File: config.mk
export PLATFORM = asap7
export DESIGN_NAME = tx_word_splitter
export DESIGN_NICKNAME = d
export VERILOG_FILES = /design/src/rtl/tx_word_splitter.sv
export SDC_FILE = /design/constraint.sdc
export NUM_CORES = 1
export LEC_CHECK = 0
export BUFFER_PORTS_ARGS = -buffer_cell BUFx2_ASAP7_75t_R
export CAP_MARGIN = 40
export CORE_ASPECT_RATIO = 2
export CORE_MARGIN = 1
export CORE_UTILIZATION = 38
export CORNER = WC
export DETAILED_ROUTE_END_ITERATION = 10
export PLACE_DENSITY = 0.59
export SYNTH_ARGS = -nofsm -noshare
export SYNTH_HDL_FRONTEND = slang
export SYNTH_SLANG_ARGS = --single-unit
File: constraint.sdc
# times in ps, capacitances in fF
create_clock -name clk -period 450 [get_ports clk]
set_clock_uncertainty 15 [all_clocks]
set_input_delay 45 -clock clk [delete_from_list [all_inputs] [get_ports clk]]
set_output_delay 45 -clock clk [all_outputs]
set_load 3 [all_outputs]
File: src/rtl/tx_word_splitter.sv
// Splits a register-file word into LSB-first bytes for the TX FIFO.
// Writes stall on full; txDone pulses once after the last byte of each word.
module tx_word_splitter #(
    parameter int WORD_WIDTH = 32,
    parameter int BYTE_WIDTH = 8,
    localparam int BPW  = WORD_WIDTH / BYTE_WIDTH,
    localparam int NB_W = (BPW > 1) ? $clog2(BPW) : 1
) (
    input  logic                  clk,
    input  logic                  rst,
    input  logic                  txValid,
    output logic                  txReady,
    input  logic [WORD_WIDTH-1:0] data_in,
    input  logic [NB_W-1:0]       num_bytes,
    input  logic                  full,
    output logic                  wr_en,
    output logic [BYTE_WIDTH-1:0] data_out,
    output logic                  txDone,
    output logic [1:0]            fsm_state
);

    // Handshake: a word transfers on a rising edge with txValid=1 and txReady=1;
    // txReady is a decode of registered state only, so txValid never reaches it.

    localparam int CNT_W = $clog2(BPW + 1);

    typedef enum logic [1:0] {
        ST_IDLE = 2'b00,
        ST_SEND = 2'b01,
        ST_DONE = 2'b10
    } state_t;

    state_t                state;
    state_t                state_next;
    logic                  ready_en;
    logic [WORD_WIDTH-1:0] shift_reg;
    logic [CNT_W-1:0]      count;
    logic                  accept;
    logic [CNT_W-1:0]      count_load;

    assign accept     = txValid && txReady;
    assign count_load = (num_bytes == '0) ? CNT_W'(BPW) : CNT_W'(num_bytes);
    assign data_out   = shift_reg[BYTE_WIDTH-1:0];
    assign fsm_state  = state;

    // Keeps txReady low during reset and until the first edge after release.
    always_ff @(posedge clk or negedge rst) begin
        if (!rst) begin
            ready_en <= 1'b0;
        end else begin
            ready_en <= 1'b1;
        end
    end

    always_ff @(posedge clk or negedge rst) begin
        if (!rst) begin
            state <= ST_IDLE;
        end else begin
            state <= state_next;
        end
    end

    always_comb begin
        state_next = state;
        txReady    = 1'b0;
        wr_en      = 1'b0;
        txDone     = 1'b0;
        case (state)
            ST_IDLE: begin
                txReady = ready_en;
                if (txValid && ready_en) begin
                    state_next = ST_SEND;
                end
            end
            ST_SEND: begin
                wr_en = !full;
                if (!full && (count == CNT_W'(1))) begin
                    state_next = ST_DONE;
                end
            end
            ST_DONE: begin
                txDone     = 1'b1;
                state_next = ST_IDLE;
            end
            default: begin
                state_next = ST_IDLE;
            end
        endcase
    end

    always_ff @(posedge clk or negedge rst) begin
        if (!rst) begin
            shift_reg <= '0;
            count     <= '0;
        end else if (accept) begin
            shift_reg <= data_in;
            count     <= count_load;
        end else if (wr_en) begin
            shift_reg <= shift_reg >> BYTE_WIDTH;
            count     <= count - CNT_W'(1);
        end
    end

endmodule

## Word-level counts from Yosys, hierarchy flattened

Index checks and enable logic that the tools add are counted.
W data, S select, Z words.

| storage, ports and cells | value |
|---|---|
| bits of input ports | 38 |
| logic and storage cells | 29 |
| output and inout port bits | 13 |
| register bits after elaboration | 38 |

| operators by class | value |
|---|---|
| equality and inequality tests | 5 |
| reductions and logical operators | 8 |
| mux-type cells | 11 |
| add/subtract/negate cells | 1 |

Operator list:

| cell | count |
|---|---|
| $mux W32 | 2 |
| $mux W3 | 3 |
| $logic_not A2 Y1 | 2 |
| $mux W2 | 2 |
| $ne A2 B2 Y1 const B | 2 |
| $pmux W2 S2 | 1 |
| $eq A3 B1 Y1 const B | 1 |
| $logic_and A1 B1 Y1 | 3 |
| $mux W1 | 3 |
| $sub A3 B1 Y3 const B | 1 |
| $eq A2 B1 Y1 const B | 1 |
| $eq A2 B2 Y1 const B | 1 |
| $reduce_and A2 Y1 | 1 |
| $reduce_bool A2 Y1 | 1 |
| $logic_not A1 Y1 | 1 |

## Logic depth before layout (Yosys ltp)

Gate-level depths: netlist of run 1.

| logic depth | value |
|---|---|
| word-level depth | 4 |
| mapped depth | 6 |
| mapped depth without buffers | 4 |

## Least setup slack after synthesis of run 1

Ideal clock, no wire load.

| timing | value |
|---|---|
| path type | register -> register |
| start point | reg state[0], in the netlist fsm_state[0] |
| end point | reg count[2] |
| slack | 74.7 ps |
| buffers on the path | 1 |
| cell stages (with the launch flop) | 6 |
| clock period less this slack | 375.3 ps |
| arrival | 322.5 ps |
| library setup time | 37.7 ps |
| cells stage by stage | DFFASRHQNx1 -> INVx2 -> BUFx2 -> AND5x1 -> XNOR2x2 -> OAI21x1 |

| between the ends | value |
|---|---|
| longest elaborated chain between the ends | 4 |
| elaborated cells on any way between the ends | 7 |
| those cells by class | 1 x eq/ne; 3 x mux; 3 x reduce/logical |

Ends and longest elaborated chain:

| what | RTL line | RTL |
|---|---|---|
| start: declaration | 33 | `state_t state;` |
| start signal: assignment | 59 | `state <= state_next;` |
| $logic_not A2 Y1 | 68 | `case (state)` |
| $mux W1 | 68 |  |
| $logic_and A1 B1 Y1 | 41 | `assign accept = txValid && txReady;` |
| $mux W3 / $reduce_bool A2 Y1 (equally long branches) | - |  |
| end signal: assignment | 97 | `count <= count_load;` |
| end signal: assignment | 100 | `count <= count - CNT_W'(1);` |
| end: declaration | 37 | `logic [CNT_W-1:0] count;` |

Parallel ways exist; a longest one is shown, timed or not.
A chain may end at the register's enable or synchronous reset.

## Final worst setup path of run 1

| timing | value |
|---|---|
| start point | reg state[1], in the netlist fsm_state[1] |
| end point | out wr_en |

| between the ends | value |
|---|---|
| longest elaborated chain between the ends | 2 |

Ends and longest elaborated chain:

| what | RTL line | RTL |
|---|---|---|
| $eq A2 B1 Y1 | 68 |  |
| $mux W1 | 68 |  |
| end: declaration | 16 | `output logic wr_en,` |

Every way passes these cells.

==> impl_results.md, run 1 <==
* Status: complete, no violations
* Vias per cell at 5.25
* Pre-Repair DR Iteration Count at 4
* Final Hold Vio Count at 0
* Worst setup margin at 16.2 ps
* First-pass GRT wire length at 952 µm
* Period minus WS final at 434 ps
* Place WS at 60.2 ps
* Routed length on M4 at 41 µm
* Detailed Route Iter0 Violations at 52
* HPWL Detailed at 386 µm
* Final wirelength at 582 µm
* Worst Path Required at 390 ps
* CTS H-tree depth at 2
* Cells after Synth at 187
* Hold_ws at 2.55 ps
* CTS Buf Count at 5
* Syn Std Cell Area at 29.5 µm²
* Most common cell in the netlist: DFFASRHQNx1
* Die H at 14.5 µm
* Least-Margin Pin Slew at 252 ps
* N_diodes at 0
* Clock sinks at 38
* Setup violations, final at 0
* Routed wl M3 at 305 µm
* Slew Limit Headroom at 0.213
* Net count, final at 360
* Layout cell share with drive strength beyond 1 at 0.458
* Netlist cell types at 26
* Sequential area share after synthesis at 0.488
* Unrepaired setup endpoints after global routing: false
* Routed Antenna Nets at 0
* Die ar. at 119 µm²
* Clock transition at path regs at 32 ps
* Number of port buffers at 50
* Multi-input gate area at 11.6 µm²
* Yosys reg bits at 38
* Ys Warns at 1
* Setup TNS at 0 ps
* Peak supply drop at 0.00183 V
* DR vias at 2167
* Overall Power at 0.392 mW
* M2 Wirelength at 201 µm
* Placed instance area at 35.7 µm²
* Top layer in use: M5
* Max Root-Sink Buffers at 2
* Share of the synthesized area in the top cell type at 0.488
* Max reg flops at 32
* Placed insts at 348
* Io pins at 51
* Routability Congestion at 0.511
* Clk Latency, worst-skew pair at 81 ps
* Synth top area cells: DFFASRHQNx1 (49%), AOI211x1 (9.5%), AND4x1 (6.2%), AO21x1 (5.0%), AO221x2 (4.3%)
* # rows at 45
* Synth area leader: DFFASRHQNx1
* CTS tree: done
* Starting density of the core at 0.395
* Synth-to-Final Area Change at 38.5%
* CP max FO at 18
* Final critical-path share of the clock period at 0.964
* Final instance area at 40.9 µm²
* Post-synth ARST share at 1.00
* Hold/Removal Path Class: in -> reg
* Fmax at 2310 MHz
* GR Overflow Total at 0
* Residual DRC at 0
* Core area at 74.8 µm²
* Fin cells at 413
* Vias in the first global route at 2125
* Leak pwr at 358 nW
* Cell Pwr Density at 9590 nW/µm²
* Max-cap viol count at 0
* Top FF cell, synth: DFFASRHQNx1
* Leading cell types by count after synthesis: DFFASRHQNx1 (38), INVx1 (22), AND4x1 (18)
* R2r setup slk at 18 ps
* Syn_area_per_cell at 0.158 µm²
* Storage cell area at 14.4 µm²
* Largest net degree at the start of global routing at 39
* CP Launch Type: register
* Global Route Usage Sum at 0.0627
* Filler cells at 408
* Critical Path AT at 374 ps
* Crit Path Class: reg -> out
* Clock Tree Root: BUFx4
* Fin. max-slew vios at 0
* Die width at 8.23 µm
* DR WL/cell at 1.41 µm
* Final Util at 0.547
* Crit end category: output pin
-- timing repair --
item,4_1_cts,5_1_grt
endpoints found under the hold margin,38,11
hold buffers,42,11
cloned,0,1
pin swaps,0,1
resized for setup,0,2
setup endpoints to repair,1,1
setup buffers,2,1
-- cell families after synthesis --
group	after synthesis	synth area share
compound gates	52	0.228
buf+inv	48	0.118
flops	38	0.488
simple gates	45	0.149
xor+xnor	3	0.0163
other cells	1	0.00148
-- area by class of cell --
class,instances,area share
clock buffer,7,0.0225
clock inverter,1,0.00178
inverter,24,0.0267
multi-input combinational,100,0.283
sequential,38,0.352
tap,90,0.0642
tie,39,0.0417
timing repair buffer,114,0.207
-- where the power goes --
group / internal [mW] / switching, mW
clock: 0.0310 / 0.0262
combinational: 0.0967 / 0.0850
sequential: 0.131 / 0.0223
-- per-layer routing --
metal | track usage | vias to the layer above
M1 | - | 883
M2 | 0.122 | 1166
M3 | 0.127 | 88
M4 | 0.0245 | 30
M5 | 0.0347 | 0
M6 | 0 | 0
M7 | 0 | -
-- worst max-delay path: stages (launching register included) --
cell	delay (ps)
DFFASRHQNx1	103
INVx3	25
OR3x1	54
BUFx10	46
INVx1	20
BUFx2	37
-- worst paths after layout --
kind / to / from / cells after the start
worst max register to register: count[2] / fsm_state[1] / 6
max in group asynchronous: shift_reg[0] / rst / 2
worst min-delay path: fsm_state[1] / full / 3
worst max-delay path: wr_en / fsm_state[1] / 5
worst min register to register: shift_reg[2] / shift_reg[2] / 2
min in group asynchronous: count[0] / rst / 2
-- layout by cell type (no fill, tap or decap), types with 3 or more instances in the layout --
cell / n
AND2x2: 3
AO21x2: 9
AO21x1: 17
AND3x1: 9
DFFASRHQNx1: 38
BUFx4: 6
AND4x1: 18
NOR2x1: 8
AO221x2: 8
TIEHIx1: 39
BUFx2: 111
BUFx10: 3
INVx1: 22
AOI211x1: 16
No activity file was read; power rests on OpenSTA's default activity.
==> run 2, diff against run 1 <==
--- a/config.mk
+++ b/config.mk
@@ -7,12 +7,14 @@
 export LEC_CHECK = 0
 export BUFFER_PORTS_ARGS = -buffer_cell BUFx2_ASAP7_75t_R
 export CAP_MARGIN = 40
+export CELL_PAD_IN_SITES_DETAIL_PLACEMENT = 1
+export CELL_PAD_IN_SITES_GLOBAL_PLACEMENT = 1
 export CORE_ASPECT_RATIO = 2
 export CORE_MARGIN = 1
 export CORE_UTILIZATION = 38
 export CORNER = WC
 export DETAILED_ROUTE_END_ITERATION = 10
-export PLACE_DENSITY = 0.59
+export PLACE_DENSITY = 0.7
 export SYNTH_ARGS = -nofsm -noshare
 export SYNTH_HDL_FRONTEND = slang
 export SYNTH_SLANG_ARGS = --single-unit
==> run 2 against run 1 <==
Against the previous run: the run now ends with hold timing unresolved; final area decreased by 2.7%; die area unchanged; sequential share of layout area up 0.99 points; hold slack got worse by 4.6 ps; global-route usage is 0.37 points higher; flip-flop and latch count unchanged; clock power down 3.9%; critical endpoint is now count[2]; largest cell class unchanged.
==> impl_results.md, run 2 (synthesized netlist as in run 1, its figures left out) <==
* Leak pwr at 344 nW (-4.0%)
* Final wirelength at 594 µm (+2.1%)
* Residual DRC at 0 (unchanged)
* Routability Congestion at 0.483 (-5.5%)
* Place WS at 23.8 ps (-36.5 ps)
* Final Util at 0.532 (-0.0150)
* Worst Path Required at 482 ps (+92 ps)
* Status: finished with violations
* Number of port buffers at 50 (unchanged)
* Layout cell share with drive strength beyond 1 at 0.430 (-0.0282)
* Net count, final at 345 (-4.2%)
* Fin cells at 397 (-3.9%)
* Top layer in use: M5
* Die ar. at 119 µm² (unchanged)
* Clock Tree Root: BUFx4
* # rows at 45 (unchanged)
* DR vias at 2131 (-1.7%)
* Setup crit start: fsm_state[0]
* Max-cap viol count at 0 (unchanged)
* Largest net degree at the start of global routing at 52 (+33%)
* N_diodes at 0 (unchanged)
* Post CTS Setup Buffer Count at 0 (-2)
* Commonest non-fill, non-tap cell in the layout: BUFx2
* Routed length on M4 at 50 µm (+22%)
* Seq pwr share at 0.401 (+0.011)
* Clk Latency, worst-skew pair at 81 ps (about the same)
* CTS Buf Count at 5 (unchanged)
* Critical Path AT at 469 ps (+95 ps)
* Max Root-Sink Buffers at 2 (unchanged)
* Unrepaired setup endpoints after global routing: false
* First-pass GRT wire length at 999 µm (+4.9%)
* Slew Limit Headroom at 0.201 (-0.0115)
* CP Launch Type: register
* CP max FO at 13 (-5)
* Clock sinks at 38 (unchanged)
* Reg2Reg Launch Point: fsm_state[0]
* Die width at 8.23 µm (unchanged)
* Setup TNS at 0 ps (unchanged)
* Peak supply drop at 0.00181 V (-0.83%)
* Die H at 14.5 µm (unchanged)
* Fin. max-slew vios at 0 (unchanged)
* Crit end category: register
* R2r setup slk at 14 ps (-5 ps)
* Sw Share at 0.339 (-0.00158)
* Routed wl M3 at 314 µm (+3.0%)
* Failing checks: hold timing
* Starting density of the core at 0.395 (unchanged)
* Period minus WS final at 436 ps (+2.63 ps)
* Max reg flops at 32 (unchanged)
* Placed insts at 347 (-0.29%)
* Hold/Removal Path Class: in -> async
* HPWL Detailed at 413 µm (+6.8%)
* Filler cells at 566 (+39%)
* Final Hold Vio Count at 6 (+6)
* DR WL/cell at 1.50 µm (+6.2%)
* Global Route Usage Sum at 0.0664 (+0.00370)
* CTS tree: done
* Core area at 74.8 µm² (unchanged)
* Critical R2R Capture: count[2]
* Crit Path Class: reg -> reg
* Post-CTS resize count at 0 (unchanged)
* Clock Power Share at 0.143 (-0.003)
* Cts hold-fix bufs at 38 (-9.5%)
* CTS H-tree depth at 2 (unchanged)
* Worst setup margin at 13.6 ps (-2.63 ps)
* Setup violations, final at 0 (unchanged)
* Clock transition at path regs at 32 ps (about the same)
* GR Overflow Total at 0 (unchanged)
* Detailed Route Iter0 Violations at 38 (-27%)
* Io pins at 51 (unchanged)
* Vias in the first global route at 2233 (+5.1%)
* Switching power at 0.130 mW (-2.5%)
* Cell Pwr Density at 9660 nW/µm² (+0.68%)
* Final critical-path share of the clock period at 0.970 (+0.00584)
* Most frequent cells in the layout: BUFx2 (96), TIEHIx1 (39), DFFASRHQNx1 (38)
* Hold_ws at -2.07 ps (-4.62 ps)
* Routed Antenna Nets at 0 (unchanged)
* Synth-to-Final Area Change at 34.7%
* Pre-Repair DR Iteration Count at 4 (unchanged)
* Comb power frac at 0.456 (-0.008)
* M2 Wirelength at 198 µm (-1.5%)
* Vias per cell at 5.37 (+2.3%)
* Fmax at 2290 MHz (-0.60%)
* Cell Int Power at 0.254 mW (-1.8%)
* Least-Margin Pin Slew at 256 ps (+3.69 ps)
* R2R depth at 5 (-1)
-- run 2: changes by cell type in the layout (fill, tap and decap cells not counted) --
cell    change
BUFx10      -1
BUFx2      -15
BUFx3       -1
BUFx4       -1
BUFx6f      +3
INVx3       -1
-- run 2: how the worst max path moves through the flow --
stage,endpoint,depth (start not counted)
after floorplan,count[2],5
after global placement,shift_reg[6],4
after detailed placement,shift_reg[3],4
after CTS,fsm_state[0],3
after global routing,fsm_state[0],3
final,count[2],5
-- run 2: worst max-delay path, cell delays in order, from the launching register on --
cell and delay [ps]:
DFFASRHQNx1 121, INVx2 51, OR4x1 113, OR3x1 59, BUFx2 33, OAI21x1 11
-- run 2: area by class of cell --
cell class | count | area, µm² | share of cell area
timing repair buffer | 99 | 7.44 | 0.187
multi-input combinational | 100 | 11.6 | 0.291
inverter | 24 | 1.09 | 0.0275
tie | 39 | 1.71 | 0.0429
clock buffer | 7 | 0.919 | 0.0231
sequential | 38 | 14.4 | 0.362
tap | 90 | 2.62 | 0.0660
-- run 2: metal layers --
metal  global-route usage  vias up
M6                      0        0
M4                 0.0263       30
M2                  0.123     1143
M1                      -      852
M3                  0.140      106
M7                      0        -
M5                 0.0351        0
-- run 2: metrics by stage --
| stage | instance area [µm²] | hold slack (ps) | power [mW] |
|---|---|---|---|
| after floorplan | 31.2 | 1.75 | 0.314 |
| after global placement | 35.7 | 66.2 | 0.326 |
| after detailed placement | 35.7 | 66.7 | 0.328 |
| after CTS | 39.4 | 0.0396 | 0.387 |
| after global routing | 39.8 | 0.0207 | 0.402 |
| final | 39.8 | -2.07 | 0.384 |
-- run 2: power groups by stage --
stage	Clock (mW)	Combinational, mW	Sequential (mW)
floorplan	0	0.161	0.153
global placement	0	0.170	0.156
detailed placement	0	0.171	0.156
CTS	0.0562	0.177	0.154
global route	0.0581	0.187	0.157
finish	0.0549	0.175	0.154
==> run 3, diff against run 2 <==
--- a/config.mk
+++ b/config.mk
@@ -9,12 +9,12 @@
 export CAP_MARGIN = 40
 export CELL_PAD_IN_SITES_DETAIL_PLACEMENT = 1
 export CELL_PAD_IN_SITES_GLOBAL_PLACEMENT = 1
-export CORE_ASPECT_RATIO = 2
+export CORE_ASPECT_RATIO = 0.9
 export CORE_MARGIN = 1
-export CORE_UTILIZATION = 38
+export CORE_UTILIZATION = 42
 export CORNER = WC
 export DETAILED_ROUTE_END_ITERATION = 10
-export PLACE_DENSITY = 0.7
+export PLACE_DENSITY = 0.76
 export SYNTH_ARGS = -nofsm -noshare
 export SYNTH_HDL_FRONTEND = slang
 export SYNTH_SLANG_ARGS = --single-unit
==> run 3 against run 2 <==
Against the previous run: the run now ends clean; flip-flop and latch count stayed put; global-route usage increased by 0.94 points; die area fell by 9.4%; sequential share of layout area down 0.30 points; clock power fell by 32%; count of clock-buffer cells in the layout stayed put; wire length rose by 9.8%.
==> impl_results.md, run 3 (synthesized netlist as in run 1, its figures left out) <==
* Detailed Route Iter0 Violations at 52 (+37%)
* GR Overflow Total at 0 (unchanged)
* Routed Antenna Nets at 0 (unchanged)
* Unrepaired setup endpoints after global routing: false
* Hold/Removal Path Class: in -> reg
* Slowest stage delay, CP at 108 ps (-13 ps)
* Vias per cell at 5.87 (+9.3%)
* Pre-Repair DR Iteration Count at 4 (unchanged)
* CTS tree: done
* M2 Wirelength at 256 µm (+29%)
* Largest net degree at the start of global routing at 39 (-25%)
* HPWL Detailed at 430 µm (+4.2%)
* Clock Tree Root: BUFx2
* Fmax at 2310 MHz (+0.81%)
* CTS H-tree depth at 2 (unchanged)
* Global Route Usage Sum at 0.0758 (+0.00938)
* Core area at 68.9 µm² (-7.9%)
* Slew Limit Headroom at 0.175 (-0.0262)
* Final Hold Vio Count at 0 (-6)
* Sw Share at 0.359 (+0.0197)
* Io pins at 51 (unchanged)
* Peak supply drop at 0.00221 V (+22%)
* Worst Path Required at 390 ps (-92 ps)
* Routed wl M3 at 333 µm (+6.1%)
* Critical Path AT at 373 ps (-96 ps)
* Routed length on M4 at 39 µm (-22%)
* Clock sinks at 38 (unchanged)
* Setup violations, final at 0 (unchanged)
* Max reg flops at 32 (unchanged)
* Max-cap viol count at 0 (unchanged)
* CP max-delay cell: DFFASRHQNx1
* Most frequent cells in the layout: BUFx2 (123), TIEHIx1 (39), DFFASRHQNx1 (38)
* CP max FO at 12 (-1)
* Layout cell share with drive strength beyond 1 at 0.471 (+0.0413)
* Leak pwr at 355 nW (+3.4%)
* DR WL/cell at 1.68 µm (+12%)
* DR vias at 2282 (+7.1%)
* Crit path buf inv count at 3 (+1)
* Least-Margin Pin Slew at 264 ps (+8.38 ps)
* Crit path max-delay family: buffers and inverters
* Routability Congestion at 0.533 (+10%)
* Die width at 10.8 µm (+32%)
* Clk Latency, worst-skew pair at 78 ps (-3 ps)
* Crit end category: output pin
* Max Root-Sink Buffers at 2 (unchanged)
* Cell Int Power at 0.241 mW (-5.2%)
* Fin. max-slew vios at 0 (unchanged)
* Most used cell, CP: BUFx2
* Comb power frac at 0.491 (+0.035)
* Status: complete, no violations
* Cell Pwr Density at 9360 nW/µm² (-3.0%)
* Clock transition at path regs at 53 ps (+21 ps)
* Residual DRC at 0 (unchanged)
* # rows at 29 (-36%)
* Crit Path Class: reg -> out
* Number of port buffers at 50 (unchanged)
* First-pass GRT wire length at 1060 µm (+6.0%)
* Starting density of the core at 0.428 (+0.0336)
* Die H at 9.95 µm (-31%)
* Net count, final at 368 (+6.7%)
* Clock Power Share at 0.100 (-0.043)
* Die ar. at 108 µm² (-9.4%)
* Period minus WS final at 433 ps (-3.50 ps)
* Switching power at 0.135 mW (+3.5%)
* Seq pwr share at 0.408 (+0.007)
* Final Util at 0.582 (+0.0502)
* N_diodes at 0 (unchanged)
* Crit path cell chain: BUFx2, BUFx2, AND3x1, BUFx2
* Final critical-path share of the clock period at 0.962 (-0.00779)
* Setup TNS at 0 ps (unchanged)
* Vias in the first global route at 2319 (+3.9%)
* Final wirelength at 652 µm (+9.8%)
* Top layer in use: M5
* Commonest non-fill, non-tap cell in the layout: BUFx2
* CTS Buf Count at 5 (unchanged)
* Synth-to-Final Area Change at 35.9%
* CP Launch Type: register
run 3: cell count changes in the layout (fill, tap and decap cells not counted):
cell / before / now
BUFx2: 96 / 123
BUFx3: 0 / 5
INVx3: 1 / 2
BUFx10: 2 / 0
BUFx6f: 3 / 1
BUFx4: 5 / 0
run 3: what timing repair did:
action                                  CTS  global route
hold buffers                             50            10
endpoints found under the setup margin    1             1
hold endpoints to repair                 60            10
setup buffers                             4             0
resized for setup                         0             1
run 3: area by class of cell:
type / count / area (µm²)
multi-input cells: 100 / 11.6
clock inverters: 1 / 0.0729
fillers: 533 / 28.8
repair buffers: 122 / 9.04
inverters: 24 / 1.09
flip-flops and latches: 38 / 14.4
clock buffers: 7 / 0.510
tie cells: 39 / 1.71
well taps: 58 / 1.69
run 3: metrics by stage:
step / total power, mW / instance area [µm²] / hold WS (ps) / instances / worst slack (ps)
6_report: 0.376 / 40.1 / 4.96 / 389 / 17.1
3_3_place_gp: 0.324 / 34.8 / 66.2 / 317 / 40.8
3_5_place_dp: 0.328 / 34.8 / 66.7 / 317 / 29.4
2_1_floorplan: 0.314 / 31.2 / 1.75 / 225 / 74.7
4_1_cts: 0.374 / 39.4 / 0.136 / 379 / 15.5
5_1_grt: 0.391 / 40.1 / 0.0726 / 389 / 0.218
run 3: power groups by stage:
stage          clock, mW  combinational (mW)  sequential [mW]
3_5_place_dp           0               0.171            0.157
3_3_place_gp           0               0.168            0.157
6_report          0.0376               0.185            0.153
2_1_floorplan          0               0.161            0.153
4_1_cts           0.0383               0.183            0.153
5_1_grt           0.0405               0.195            0.156
run 3: path summary, 6_finish.rpt:
path,start,to,slack [ps],cells past startpoint
max,fsm_state[1],txReady,17,4
min,data_in[8],shift_reg[8],5,3
max reg2reg,fsm_state[0],count[2],21,6
min reg2reg,shift_reg[5],shift_reg[5],97,2
max in group asynchronous,rst,count[2],337,2
min in group asynchronous,rst,fsm_state[0],11,2
run 3: metal layers:
| layer | GRT usage | up-vias |
|---|---|---|
| M1 | - | 899 |
| M2 | 0.156 | 1241 |
| M3 | 0.166 | 112 |
| M4 | 0.0209 | 30 |
| M5 | 0.0235 | 0 |
| M6 | 0 | 0 |
| M7 | 0 | - |
run 3: tightest hold or removal path, stage by stage:
cell	delay, ps
BUFx2	23
BUFx2	27
AO21x1	31
